### config.mk
export PLATFORM = asap7
export DESIGN_NAME = vga_signals
export DESIGN_NICKNAME = d
export VERILOG_FILES = /design/src/rtl/vga_timing_pkg.sv /design/src/rtl/vga_axis_counter.sv /design/src/rtl/vga_signals.sv
export SDC_FILE = /design/constraint.sdc
export NUM_CORES = 1
export LEC_CHECK = 0
export ABC_AREA = 1
export BUFFER_PORTS_ARGS = -buffer_cell BUFx2_ASAP7_75t_R
export CAP_MARGIN = 10
export CORE_AREA = 1.2 1.2 8.9 9.1
export CORNER = BC
export CTS_CLUSTER_DIAMETER = 20
export DETAILED_ROUTE_END_ITERATION = 7
export DIE_AREA = 0 0 10.1 10.3
export PLACE_DENSITY = 0.63
export REMOVE_ABC_BUFFERS = 1
export SLEW_MARGIN = 30
export SYNTH_ARGS = -nofsm -noshare
export SYNTH_HDL_FRONTEND = slang
export SYNTH_SLANG_ARGS = --single-unit
### constraint.sdc
# times in ps, capacitances in fF
create_clock -name clk -period 300 [get_ports clk]
set_input_delay 30 -clock clk [delete_from_list [all_inputs] [get_ports clk]]
set_output_delay 30 -clock clk [all_outputs]
set_load 2 [all_outputs]
### src/rtl/vga_timing_pkg.sv
`default_nettype none
// ============================================================================
//  Module      : vga_timing_pkg
//  Description : Default 640x480@60 raster timing, axis total derivation and
//                the shared screen-coordinate type.
//  Revision    : 1.0 - initial release
// ============================================================================
package vga_timing_pkg;

    typedef logic [9:0] coord_t;

    // Largest axis total the 10-bit coordinate ports can represent.
    localparam int unsigned c_coord_limit = 1024;

    localparam int unsigned c_h_active = 640;
    localparam int unsigned c_h_fp     = 16;
    localparam int unsigned c_h_sync   = 96;
    localparam int unsigned c_h_bp     = 48;

    localparam int unsigned c_v_active = 480;
    localparam int unsigned c_v_fp     = 10;
    localparam int unsigned c_v_sync   = 2;
    localparam int unsigned c_v_bp     = 33;

    function automatic int unsigned axis_total(
        input int unsigned active,
        input int unsigned fp,
        input int unsigned sync,
        input int unsigned bp
    );
        return active + fp + sync + bp;
    endfunction

    localparam int unsigned c_h_total = axis_total(c_h_active, c_h_fp, c_h_sync, c_h_bp);
    localparam int unsigned c_v_total = axis_total(c_v_active, c_v_fp, c_v_sync, c_v_bp);

endpackage : vga_timing_pkg
`default_nettype wire

### src/rtl/vga_axis_counter.sv
`default_nettype none
// ============================================================================
//  Module      : vga_axis_counter
//  Description : Wrap-around position counter for one raster axis, with
//                active/sync window decode of the value it will hold next.
//  Revision    : 1.0 - initial release
// ============================================================================
module vga_axis_counter
    import vga_timing_pkg::*;
#(
    parameter int unsigned ACTIVE = c_h_active,
    parameter int unsigned FP     = c_h_fp,
    parameter int unsigned SYNC   = c_h_sync,
    parameter int unsigned BP     = c_h_bp
) (
    input  logic       clk,
    input  logic       rst_n,
    input  logic       i_en,
    output logic [9:0] o_count,
    output logic       o_wrap,
    output logic       o_next_active,
    output logic       o_next_sync
);

    localparam int unsigned c_total      = axis_total(ACTIVE, FP, SYNC, BP);
    localparam coord_t      c_last       = coord_t'(c_total - 1);
    localparam logic [10:0] c_active_end = 11'(ACTIVE);
    localparam logic [10:0] c_sync_start = 11'(ACTIVE + FP);
    localparam logic [10:0] c_sync_end   = 11'(ACTIVE + FP + SYNC);

    if (c_total > c_coord_limit) begin : g_total_check
        $error("vga_axis_counter: axis total %0d exceeds %0d", c_total, c_coord_limit);
    end

    coord_t      r_count;
    coord_t      w_next;
    logic        w_at_last;
    logic [10:0] w_next_ext;

    assign w_at_last = (r_count == c_last);

    always_comb begin
        w_next = r_count;
        if (i_en) begin
            w_next = w_at_last ? '0 : r_count + coord_t'(1);
        end
    end

    // Reset parks on the last position so the first enabled edge lands on 0.
    always_ff @(posedge clk or negedge rst_n) begin
        if (!rst_n) begin
            r_count <= c_last;
        end else begin
            r_count <= w_next;
        end
    end

    assign w_next_ext    = {1'b0, w_next};
    assign o_count       = r_count;
    assign o_wrap        = i_en && w_at_last;
    assign o_next_active = (w_next_ext < c_active_end);
    assign o_next_sync   = (w_next_ext >= c_sync_start) && (w_next_ext < c_sync_end);

endmodule : vga_axis_counter
`default_nettype wire

### src/rtl/vga_signals.sv
`default_nettype none
// ============================================================================
//  Module      : vga_signals
//  Description : VGA raster timing generator producing beam position, sync
//                pulses and display enable, all registered in the pixel clock.
//  Revision    : 1.0 - initial release
// ============================================================================
module vga_signals
    import vga_timing_pkg::*;
#(
    parameter int unsigned H_ACTIVE = c_h_active,
    parameter int unsigned H_FP     = c_h_fp,
    parameter int unsigned H_SYNC   = c_h_sync,
    parameter int unsigned H_BP     = c_h_bp,
    parameter int unsigned V_ACTIVE = c_v_active,
    parameter int unsigned V_FP     = c_v_fp,
    parameter int unsigned V_SYNC   = c_v_sync,
    parameter int unsigned V_BP     = c_v_bp,
    parameter logic        H_POL    = 1'b0,
    parameter logic        V_POL    = 1'b0
) (
    input  logic       clk,
    input  logic       rst_pixel,
    output logic [9:0] sx,
    output logic [9:0] sy,
    output logic       hsync,
    output logic       vsync,
    output logic       de
);

    logic [9:0] w_h_count;
    logic [9:0] w_v_count;
    logic       w_h_wrap;
    logic       w_v_wrap_unused;
    logic       w_h_next_active;
    logic       w_h_next_sync;
    logic       w_v_next_active;
    logic       w_v_next_sync;

    logic       r_hsync;
    logic       r_vsync;
    logic       r_de;

    vga_axis_counter #(
        .ACTIVE (H_ACTIVE),
        .FP     (H_FP),
        .SYNC   (H_SYNC),
        .BP     (H_BP)
    ) u_h_counter (
        .clk           (clk),
        .rst_n         (rst_pixel),
        .i_en          (1'b1),
        .o_count       (w_h_count),
        .o_wrap        (w_h_wrap),
        .o_next_active (w_h_next_active),
        .o_next_sync   (w_h_next_sync)
    );

    vga_axis_counter #(
        .ACTIVE (V_ACTIVE),
        .FP     (V_FP),
        .SYNC   (V_SYNC),
        .BP     (V_BP)
    ) u_v_counter (
        .clk           (clk),
        .rst_n         (rst_pixel),
        .i_en          (w_h_wrap),
        .o_count       (w_v_count),
        .o_wrap        (w_v_wrap_unused),
        .o_next_active (w_v_next_active),
        .o_next_sync   (w_v_next_sync)
    );

    // Decoding the counters' next values keeps these flops aligned with sx/sy.
    always_ff @(posedge clk or negedge rst_pixel) begin
        if (!rst_pixel) begin
            r_hsync <= ~H_POL;
            r_vsync <= ~V_POL;
            r_de    <= 1'b0;
        end else begin
            r_hsync <= w_h_next_sync ? H_POL : ~H_POL;
            r_vsync <= w_v_next_sync ? V_POL : ~V_POL;
            r_de    <= w_h_next_active && w_v_next_active;
        end
    end

    assign sx    = w_h_count;
    assign sy    = w_v_count;
    assign hsync = r_hsync;
    assign vsync = r_vsync;
    assign de    = r_de;

endmodule : vga_signals
`default_nettype wire

Word level (Yosys, flattened, before mapping)
Cells that the tools add are included.
{"block": "op_classes", "muxes": 5, "n_lt_le_gt_ge": 6, "eq_ne": 2, "n_reduce_logical": 3, "add_sub_neg": 2}
{"op": "10-bit 2-to-1 mux", "n": 3}
{"op": "10-bit by 1-bit adder with 10-bit output, second input constant", "n": 2}
{"op": "10-bit == test, second input constant", "n": 2}
{"op": "10-bit < comparator, second input constant", "n": 2}
{"op": "10-bit by 9-bit < comparator with 1-bit output, second input constant", "n": 2}
{"op": "10-bit >= comparator, second input constant", "n": 1}
{"op": "10-bit by 9-bit >= comparator with 1-bit output, second input constant", "n": 1}
{"op": "1-bit logical AND", "n": 3}
{"op": "1-bit 2-to-1 mux", "n": 2}
{"block": "word_totals", "regBits": 23, "input_bits": 2, "output_inout_bits": 23}

Longest topological paths before layout
Gate-level depths: netlist (run 1).
{"block": "depth", "depth_word": 6, "depth_mapped": 10, "mapped_depth_nobuf": 9}

Cells and area by module
Synthesis (run 1) repeated with hierarchy kept, for this count alone.
{"block": "unflattened", "hier_cells": 176, "hier_area_um2": 25.398}
{"mod": "vga_axis_counter (u_h_counter)", "n_inst": 1, "seq_area_each_um2": 3.791, "cells_each": 91, "area_per_inst_um2": 12.524}
{"mod": "vga_axis_counter (u_v_counter)", "n_inst": 1, "seq_area_each_um2": 3.791, "cells_each": 75, "area_per_inst_um2": 11.329}
{"mod": "vga_signals", "n_inst": 1, "seq_area_each_um2": 1.137, "cells_each": 10, "area_per_inst_um2": 1.545}

Worst setup path before layout (run 1)
OpenSTA, ideal clock, no wires.
{"block": "synth_timing", "kind": "register to register", "startpoint": "register u_h_counter.r_count[0], in the netlist u_h_counter.o_count[0]", "endpoint": "register r_vsync, in the netlist vsync", "setup_slack_ps": 101.8, "t_arrival_ps": 183.4, "n_path_buf": 0, "period_less_slack_ps": 198.2, "stages_incl_launch_ff": 10, "cell_sequence": "DFFASRHQNx1 -> NOR2x2 -> NAND2x2 -> NOR2x2 -> NAND2x2 -> NAND2x1 -> OA21x2 -> NAND2x1 -> NOR2x2 -> NAND2x2"}
{"block": "synth_via", "elab_chain_len": 5, "elab_cells_between_ends": 6, "classes_between": "order compare: 2; eq/ne: 1; mux: 2; reduce/logical: 1"}
{"element": "start, declared", "line": "vga_axis_counter.sv:35", "source": "coord_t r_count;"}
{"element": "start signal, assigned", "line": "vga_axis_counter.sv:52", "source": "r_count <= c_last;"}
{"element": "start signal, assigned", "line": "vga_axis_counter.sv:54", "source": "r_count <= w_next;"}
{"element": "10-bit == test *", "line": "vga_axis_counter.sv:40", "source": "assign w_at_last = (r_count == c_last);"}
{"element": "10-bit 2-to-1 mux *", "line": "vga_axis_counter.sv:44", "source": "if (i_en) begin"}
{"element": "10-bit by 9-bit >= comparator with 1-bit output / 10-bit by 9-bit < comparator with 1-bit output (equally long branches)", "line": "vga_axis_counter.sv:62", "source": "assign o_next_sync = (w_next_ext >= c_sync_start) && (w_next_ext < c_sync_end);"}
{"element": "1-bit logical AND *", "line": "vga_axis_counter.sv:62"}
{"element": "1-bit 2-to-1 mux *", "line": "vga_signals.sv:82", "source": "r_vsync <= w_v_next_sync ? V_POL : ~V_POL;"}
{"element": "end signal, assigned", "line": "vga_signals.sv:78", "source": "r_vsync <= ~V_POL;"}
{"element": "end signal, assigned", "line": "vga_signals.sv:82"}
{"element": "end, declared", "line": "vga_signals.sv:41", "source": "logic r_vsync;"}
Mark *: on every way between the ends. The rest lies on a longest branch, timed or not.

Worst setup path after layout (run 1)
{"block": "layout_timing", "startpoint": "register u_h_counter.r_count[7], in the netlist u_h_counter.o_count[7]", "endpoint": "register r_vsync, in the netlist vsync"}
{"block": "layout_via", "elab_chain_len": 5, "elab_cells_between_ends": 6, "classes_between": "order compare: 2; eq/ne: 1; mux: 2; reduce/logical: 1"}
{"element": "10-bit == test *", "line": "vga_axis_counter.sv:40"}
{"element": "10-bit 2-to-1 mux *", "line": "vga_axis_counter.sv:44"}
{"element": "via u_v_counter.w_next[5]", "line": "vga_axis_counter.sv:36", "source": "coord_t w_next;"}
{"element": "10-bit by 9-bit >= comparator with 1-bit output / 10-bit by 9-bit < comparator with 1-bit output (equally long branches)", "line": "vga_axis_counter.sv:62"}
{"element": "1-bit logical AND *", "line": "vga_axis_counter.sv:62"}
{"element": "1-bit 2-to-1 mux *", "line": "vga_signals.sv:82"}
The timed path passes the listed nets; every way through them passes the cells marked *.

==> impl_metrics.toml, run 1 <==
[grt]
grt_pass1_wl_um = 617
gr-total-overflow = 0
track_usage_pct = 4.524
grt_max_degree = 24
grt_pass1_vias = 1352

[critical_path]
critPathCaptureType = "flip-flop"
cp.arrival_ps = 246
cp_cell_sequence = "NAND2x2, NOR2x1, NAND2x2, NOR2x2, NAND2x1, XOR2x2, NAND2x1, NOR2x1, NAND2x2"
slowest_delay_ps = 58
crit_slowest_cell = "DFFASRHQNx1"
cp-start-kind = "flip-flop"
path_class = "flip-flop to flip-flop"
cp_data_required_time_ps = 324
crit_fanout = 13
crit_top_cell = "NAND2x2"

[layout]
antenna_cells = 0
area_growth_pct = 18.49
drive_gt1_share_pct = 33.94
layout.cells.most_common = "BUFx2"
nets = 221
final_cell_mix = "28 x BUFx2, 25 x INVx1, 24 x NOR2x1, 24 x NAND2x1"
n_fill_cell = 333

[timing]
relSlewSlack_pct = 71.75
max_freq_ghz = 4.501
finalHoldViolations = 0
fin_tns_setup_ps = 0
fin_ws_ps = 77.84
tightest_slew_ps = 90.39
finalMaxSlewViolations = 0
period_needed_ps = 222.2
rsz0062_at_grt = "false"
clock_skew_ps = 3.366
setup_viol = 0
fin_crit_sh_pct = 74.05

[floorplan]
die_height_um = 10.30
die_area_sq_um = 104.0
rows = 28
start_util_pct = 41.11
ios = 25
coreArea_sq_um = 57.56
die_x_um = 10.10

[run_status]
status = "finished, final reports clean"

[pwr]
p_seq_share_pct = 55.1
fin_total_pwr_mw = 0.1303
leakagePower_nw = 14.72
powerDensity_mw_per_mm2 = 4646
vdd_drop_max_v = 0.001444
switching_share_pct = 30.98
p_clk_share_pct = 41.0
p_comb_share_pct = 4.0
p_int_mw = 0.08989
switchingPower_mw = 0.04035

[clocking]
post_cts_resized = 0
cts_max_level = 1
clockBufferDepth = 2
clk_latency_ps = 36
cts.reportedPaths.clkPinSlew_ps = 29
cts_tree = "done"
cts_hold_buf = 0
cts-buffers-inserted = 3
post-cts-setup-buffers = 0
cts_sinks = 23
clockRootBuffer = "BUFx2"

[detailed_routing]
avgViaCountPerCell = 5.051
drc_errors = 0
drt_iter0_markers = 48
vias = 1384
route.detailed.wl_per_inst_um = 1.336
first_pass_iters = 2
ant_nets = 0
wl_um = 366

[logic_synthesis]
yosys_warnings = 1
synthDistinctLibCells = 24
synth_area_sq_um = 23.66
postSynthCellCount = 169
seq_area_frac_synth_pct = 36.85
avgSynthCellArea_sq_um = 0.1400
synth_seq_cells = 23

[placed_design]
place_worst_setup_slack_ps = 83.46
place_hpwl_um = 305.9
io_buffers = 24
gp_congestion = 0.5266

[job]
drv_cap = 0

[min_path]
hold_class = "input port to async pin"
-- area by class of cell --
| class | count | area, sq um | share of cell area (%) |
|---|---|---|---|
| tie | 23 | 1.006 | 3.588 |
| tap | 56 | 1.633 | 5.824 |
| clock buffer | 4 | 0.2916 | 1.040 |
| sequential | 23 | 8.719 | 31.10 |
| inverter | 32 | 1.545 | 5.512 |
| timing repair buffer | 24 | 1.750 | 6.240 |
| multi-input combinational | 112 | 13.09 | 46.70 |
-- per-layer routing --
layer / track usage [%] / wire length, um / up-vias
M1: - / - / 575
M2: 11.06 / 162 / 743
M3: 8.101 / 171 / 48
M4: 1.266 / 17 / 18
M5: 1.770 / 15 / 0
M6: 0 / 0 / 0
M7: 0 / 0 / -
-- cells by family after synthesis --
| logic type | after synthesis | share of synthesized area, % |
|---|---|---|
| compound gates | 15 | 6.901 |
| simple gates | 87 | 41.65 |
| other cells | 1 | 0.1848 |
| xor+xnor | 10 | 6.778 |
| buf+inv | 33 | 7.640 |
| flops | 23 | 36.85 |
-- metrics by stage --
step	util (%)	hold slack [ps]	instance area [sq um]	std cells
finish	48.71	1.228	28.04	274
global route	48.71	1.333	28.04	274
CTS	48.71	3.271	28.04	274
detailed placement	48.20	44.13	27.75	270
global placement	48.20	43.20	27.75	270
floorplan	-	4.208	24.36	190
-- registers in the layout (all words and copies together) (netlist names) --
signal	count
u_h_counter.o_count	10
vsync	1
u_v_counter.o_count	10
hsync	1
de	1
-- synthesized netlist by cell type --
cell	instances	area share [%]
INVx1	25	4.6
NAND2x1	24	8.9
NOR2x1	24	8.9
DFFASRHQNx1	23	37
NOR2x2	11	6.8
XOR2x2	10	6.8
NAND2x2	8	4.9
NAND3x1	6	4.1
AND2x2	5	1.8
AOI21x1	5	2.5
INVx2	5	1.2
OAI21x1	5	2.5
AO21x1	3	1.1
NAND3x2	3	3.7
AND3x1	2	0.74
OR3x1	2	0.74
AO21x2	1	0.43
BUFx12f	1	1.1
INVx3	1	0.31
INVx4	1	0.37
NOR3x1	1	0.68
OA21x2	1	0.43
OR4x1	1	0.43
TIEHIx1	1	0.18
-- critical path, delay by kind of cell (launching register included) --
kind,cells,cell delay [ps]
xor gates and xnor gates,1,24
DFF,1,58
and+or+nand+nor,8,123
-- power groups by stage --
stage                     clock [mW]  sequential [mW]  combinational, mW
final                         0.0534           0.0717            0.00518
after global routing          0.0582           0.0717            0.00573
after CTS                     0.0544           0.0717            0.00515
after detailed placement           0           0.0741            0.00515
after global placement             0           0.0741            0.00515
after floorplan                    0           0.0741            0.00223
-- path summary, 6_finish.rpt --
path | slack, ps | depth (start not counted) | startpoint | end
setup / recovery | 78 | 9 | u_h_counter.o_count[7] | vsync
hold / removal | 1 | 1 | rst_pixel | u_h_counter.o_count[7]
setup reg to reg | 78 | 9 | u_h_counter.o_count[7] | vsync
hold reg to reg | 41 | 0 | u_h_counter.o_count[0] | u_h_counter.o_count[0]
max in group asynchronous | 252 | 1 | rst_pixel | u_v_counter.o_count[3]
min in group clk | 41 | 0 | u_h_counter.o_count[0] | u_h_counter.o_count[0]
No activity file was read; power rests on OpenSTA's default activity.
==> run 2: changes to the inputs <==
- clock period: 300 -> 210 ps (I/O delays scaled with it)
==> impl_metrics.toml, run 2 (same netlist as run 1, synthesis figures left out) <==
[run_status]
status = "finished, final reports clean"

[critical_path]
path_class = "flip-flop to flip-flop"
cp.arrival_ps = 227
crit_fanout = 6
cp-start-kind = "flip-flop"
reg2reg_depth = 10
reg2reg_to = "vsync"
cp_data_required_time_ps = 233
ff2ff_setup_slack_ps = 6
reg2reg_from = "u_h_counter.o_count[6]"
critPathCaptureType = "flip-flop"

[clocking]
cts_tree = "done"
clockRootBuffer = "BUFx2"
clockBufferDepth = 2
cts_sinks = 23
cts-buffers-inserted = 3
cts.reportedPaths.clkPinSlew_ps = 29
clk_latency_ps = 36
cts_max_level = 1

[detailed_routing]
drt_iter0_markers = 6
wl_m2_um = 164
wl_um = 377
ant_nets = 0
wl_m4_um = 21
avgViaCountPerCell = 5.139
wl_m3_um = 174
vias = 1475
first_pass_iters = 2
drc_errors = 0
route.detailed.wl_per_inst_um = 1.314

[grt]
grt_max_degree = 24
track_usage_pct = 4.731
grt_pass1_vias = 1380
grt_pass1_wl_um = 640
gr-total-overflow = 0

[min_path]
hold_class = "input port to async pin"

[layout]
utilization_pct = 50.76
multiInputGateArea_sq_um = 13.09
n_fill_cell = 319
layout.cells.most_common = "BUFx2"
nets = 234
antenna_cells = 0
area_growth_pct = 23.48
ff_latch_area_sq_um = 8.719
drive_gt1_share_pct = 37.66
final_cell_mix = "29 x BUFx2, 25 x INVx1, 24 x NOR2x1, 24 x NAND2x1"

[floorplan]
start_util_pct = 41.11
rows = 28
coreArea_sq_um = 57.56
die_area_sq_um = 104.0
die_x_um = 10.10
ios = 25
die_height_um = 10.30

[job]
drv_cap = 0

[pwr]
leakagePower_nw = 16.42
vdd_drop_max_v = 0.002260
powerDensity_mw_per_mm2 = 6376

[placed_design]
gp_congestion = 0.5279
place_hpwl_um = 316.7
io_buffers = 24

[timing]
finalHoldViolations = 0
fin_crit_sh_pct = 97.15
period_needed_ps = 204.0
tightest_slew_ps = 87.75
relSlewSlack_pct = 72.58
rsz0062_at_grt = "true"
whs_ps = 5.082
finalMaxSlewViolations = 0
max_freq_ghz = 4.901
setup_viol = 0
clock_skew_ps = 2.758
run 2: worst max-delay path: stages, from the launching register on:
cell and delay [ps]:
DFFASRHQNx1 57, NAND2x2 17, NOR2x1 13, NAND2x2 11
NOR2x2 14, BUFx6f 19, NAND3x2 12, NAND2x1 9
NAND2x1 12, NOR2x1 14, NAND2x2 9
run 2: power breakdown:
| group | total (mW) | leakage, nW | internal (mW) | switching [mW] |
|---|---|---|---|---|
| Sequential | 0.102 | 2.49 | 0.102 | 0 |
| Clock | 0.0760 | 0.174 | 0.0256 | 0.0504 |
| Combinational | 0.00781 | 13.8 | 0.000658 | 0.00713 |
| Total | 0.186 | 16.4 | 0.129 | 0.0575 |
run 2: how the worst max path moves through the flow:
stage | startpoint | to | slack [ps] | cells after the start
floorplan | u_h_counter.o_count[0] | vsync | 5 | 8
global placement | u_h_counter.o_count[1] | vsync | 7 | 9
detailed placement | u_h_counter.o_count[1] | vsync | 6 | 9
CTS | u_h_counter.o_count[1] | vsync | 1 | 9
global route | u_h_counter.o_count[6] | vsync | -2 | 10
finish | u_h_counter.o_count[6] | vsync | 6 | 10
run 2: per-stage QoR:
| stage | worst slack, ps | cells | total power [mW] | area, sq um | setup TNS, ps |
|---|---|---|---|---|---|
| floorplan | 4.924 | 190 | 0.1091 | 24.36 | 0 |
| CTS | 1.177 | 284 | 0.1879 | 28.96 | 0 |
| global placement | 6.980 | 279 | 0.1132 | 28.59 | 0 |
| global route | -2.010 | 287 | 0.1944 | 29.22 | -2.010 |
| finish | 5.975 | 287 | 0.1863 | 29.22 | 0 |
| detailed placement | 6.128 | 279 | 0.1132 | 28.59 | 0 |
run 2: routing by layer:
layer  global-route usage (%)  part of all wire [%]
M3                      8.653                    46
M6                          0                     0
M2                      11.42                    44
M7                          0                     0
M5                      1.966                   4.5
M4                      1.147                   5.6
run 2: cell type report:
type	instances	area share (%)
multi-input cells	112	44.81
flip-flops and latches	23	29.84
repair buffers	37	10.03
well taps	56	5.589
inverters	32	5.289
tie cells	23	3.443
clock buffers	4	0.9980
run 2: repair_timing:
item / 4_1_cts / 5_1_grt
gates resized for setup: 0 / 0
endpoints found under the setup margin: 0 / 2
hold buffers: 1 / 0
setup buffers: 0 / 3
endpoints found under the hold margin: 11 / 0
==> run 3: changes to the inputs <==
- CORE_AREA: 1.2 1.2 8.9 9.1 -> 1.2 1.2 9.2 9.4
- DIE_AREA: 0 0 10.1 10.3 -> 0 0 10.4 10.6
- SYNTH_HIERARCHICAL: not set -> 1
- SYNTH_MINIMUM_KEEP_SIZE: not set -> 0
==> impl_metrics.toml, run 3 <==
[floorplan]
start_util_pct = 40.35
ios = 25
die_x_um = 10.40
rows = 29
die_area_sq_um = 110.2
coreArea_sq_um = 62.15
die_height_um = 10.60

[pwr]
p_comb_share_pct = 56.4
switching_share_pct = 44.12
switchingPower_mw = 0.3189
p_int_mw = 0.4038
fin_total_pwr_mw = 0.7226
p_clk_share_pct = 14.6
vdd_drop_max_v = 0.005560
leakagePower_nw = 20.29
p_seq_share_pct = 28.9
powerDensity_mw_per_mm2 = 22020

[layout]
instances_no_fill = 311
area_growth_pct = 30.87
ff_latch_area_sq_um = 8.719
utilization_pct = 52.80
nets = 256
final_cell_mix = "31 x BUFx3, 28 x BUFx2, 24 x TIEHIx1, 23 x DFFASRHQNx1, 20 x INVx1"
multiInputGateArea_sq_um = 14.08
drive_gt1_share_pct = 51.38
layout.cells.most_common = "BUFx3"
antenna_cells = 0
n_fill_cell = 353

[placed_design]
io_buffers = 24
placed_cells = 299
gp_congestion = 0.5322
place_hpwl_um = 333.9

[timing]
fin_ws_ps = -20.37
period_needed_ps = 230.4
clock_skew_ps = 3.414
max_freq_ghz = 4.341
fin_crit_sh_pct = 109.7
finalMaxSlewViolations = 0
tightest_slew_ps = 94.51
relSlewSlack_pct = 70.46
rsz0062_at_grt = "true"
whs_ps = 1.706
setup_viol = 9
finalHoldViolations = 0

[critical_path]
crit_family = "simple AND/OR/NAND/NOR gates"
crit_top_cell = "NOR2x2"
crit_slowest_cell = "DFFASRHQNx1"
cp_data_required_time_ps = 236
crit_fanout = 4
cp.depth = 14
slowest_delay_ps = 53
cp.arrival_ps = 256
cp-start-kind = "flip-flop"
path_class = "flip-flop to flip-flop"
reg2reg_depth = 14
crit_buf_inv = 3
critPathCaptureType = "flip-flop"
cp_cell_sequence = "INVx3, NAND2x2, NOR3x1, NAND2x2, INVx3, INVx3, NOR2x2, NAND3x2, NOR2x2, NAND2x2, AND2x4, NOR2x2, NOR2x2, AND2x4"

[job]
drv_cap = 0

[clocking]
clk_latency_ps = 37
cts_sinks = 23
cts-buffers-inserted = 3
cts_tree = "done"
cts.reportedPaths.clkPinSlew_ps = 31
clockBufferDepth = 2
cts_max_level = 1
clockRootBuffer = "BUFx2"

[grt]
gr-total-overflow = 0
track_usage_pct = 4.741
grt_max_degree = 24
grt_pass1_vias = 1501
grt_pass1_wl_um = 682

[detailed_routing]
first_pass_iters = 2
avgViaCountPerCell = 5.080
vias = 1580
ant_nets = 0
wl_um = 397
drt_iter0_markers = 22
drc_errors = 0
route.detailed.wl_per_inst_um = 1.277

[logic_synthesis]
postSynthCellCount = 173
synth_area_sq_um = 25.08
yosys_warnings = 34
avgSynthCellArea_sq_um = 0.1450

[run_status]
status = "finished with violations"
failed_checks = "negative setup slack"

[min_path]
hold_class = "input port to async pin"
[run 3: worst paths after layout]
| kind | startpoint | slack, ps | to |
|---|---|---|---|
| max reg2reg | u_h_counter/o_count[8] | -20 | de |
| min reg2reg | u_v_counter/o_count[8] | 63 | u_v_counter/o_count[8] |
| min | rst_pixel | 2 | u_v_counter/o_count[1] |
| min in group clk | u_v_counter/o_count[8] | 63 | u_v_counter/o_count[8] |
| max in group asynchronous | rst_pixel | 158 | u_h_counter/o_count[4] |
| max | u_h_counter/o_count[8] | -20 | de |
[run 3: power by group through the flow]
stage	Clock, mW	Sequential, mW	Combinational, mW
2_1_floorplan	0	0.236	0.248
3_3_place_gp	0	0.215	0.388
3_5_place_dp	0	0.215	0.390
4_1_cts	0.109	0.208	0.400
5_1_grt	0.113	0.212	0.428
6_report	0.106	0.209	0.408
[run 3: through the flow]
| stage | setup TNS [ps] | area (sq um) | worst slack, ps |
|---|---|---|---|
| after floorplan | -124.1 | 25.56 | -39.74 |
| after global placement | -53.87 | 31.27 | -20.38 |
| after detailed placement | -64.68 | 31.27 | -23.52 |
| after CTS | -72.28 | 32.12 | -19.44 |
| after global routing | -178.1 | 32.82 | -28.98 |
| final | -105.3 | 32.82 | -20.37 |
[run 3: what timing repair did]
| action | CTS | global route |
|---|---|---|
| pin swaps | 3 | 5 |
| hold buffers | 1 | 0 |
| hold endpoints to repair | 11 | 0 |
| setup buffers | 3 | 4 |
| setup endpoints to repair | 9 | 9 |
| gates resized for setup | 1 | 5 |
[run 3: worst register-to-register path, delay by kind of cell (launching register included)]
family / cells / stage delay [ps]
and+or+nand+nor: 11 / 138
buffers and inverters: 3 / 29
DFF: 1 / 53
[run 3: routing by layer]
layer  track usage [%]  part of all wire [%]  wire length, um
M2               10.66                    40              160
M3               9.435                    48              192
M4               1.083                   6.5               26
M6                   0                     0                0
M5               1.907                   4.5               18
M7                   0                     0                0
[run 3: layout make-up]
class                   instances  share of cell area, %
multi-input cells             108                  42.91
tie cells                      24                  3.199
well taps                      58                  5.153
flip-flops and latches         23                  26.57
clock buffers                   4                  1.377
inverters                      36                  6.086
repair buffers                 58                  14.70
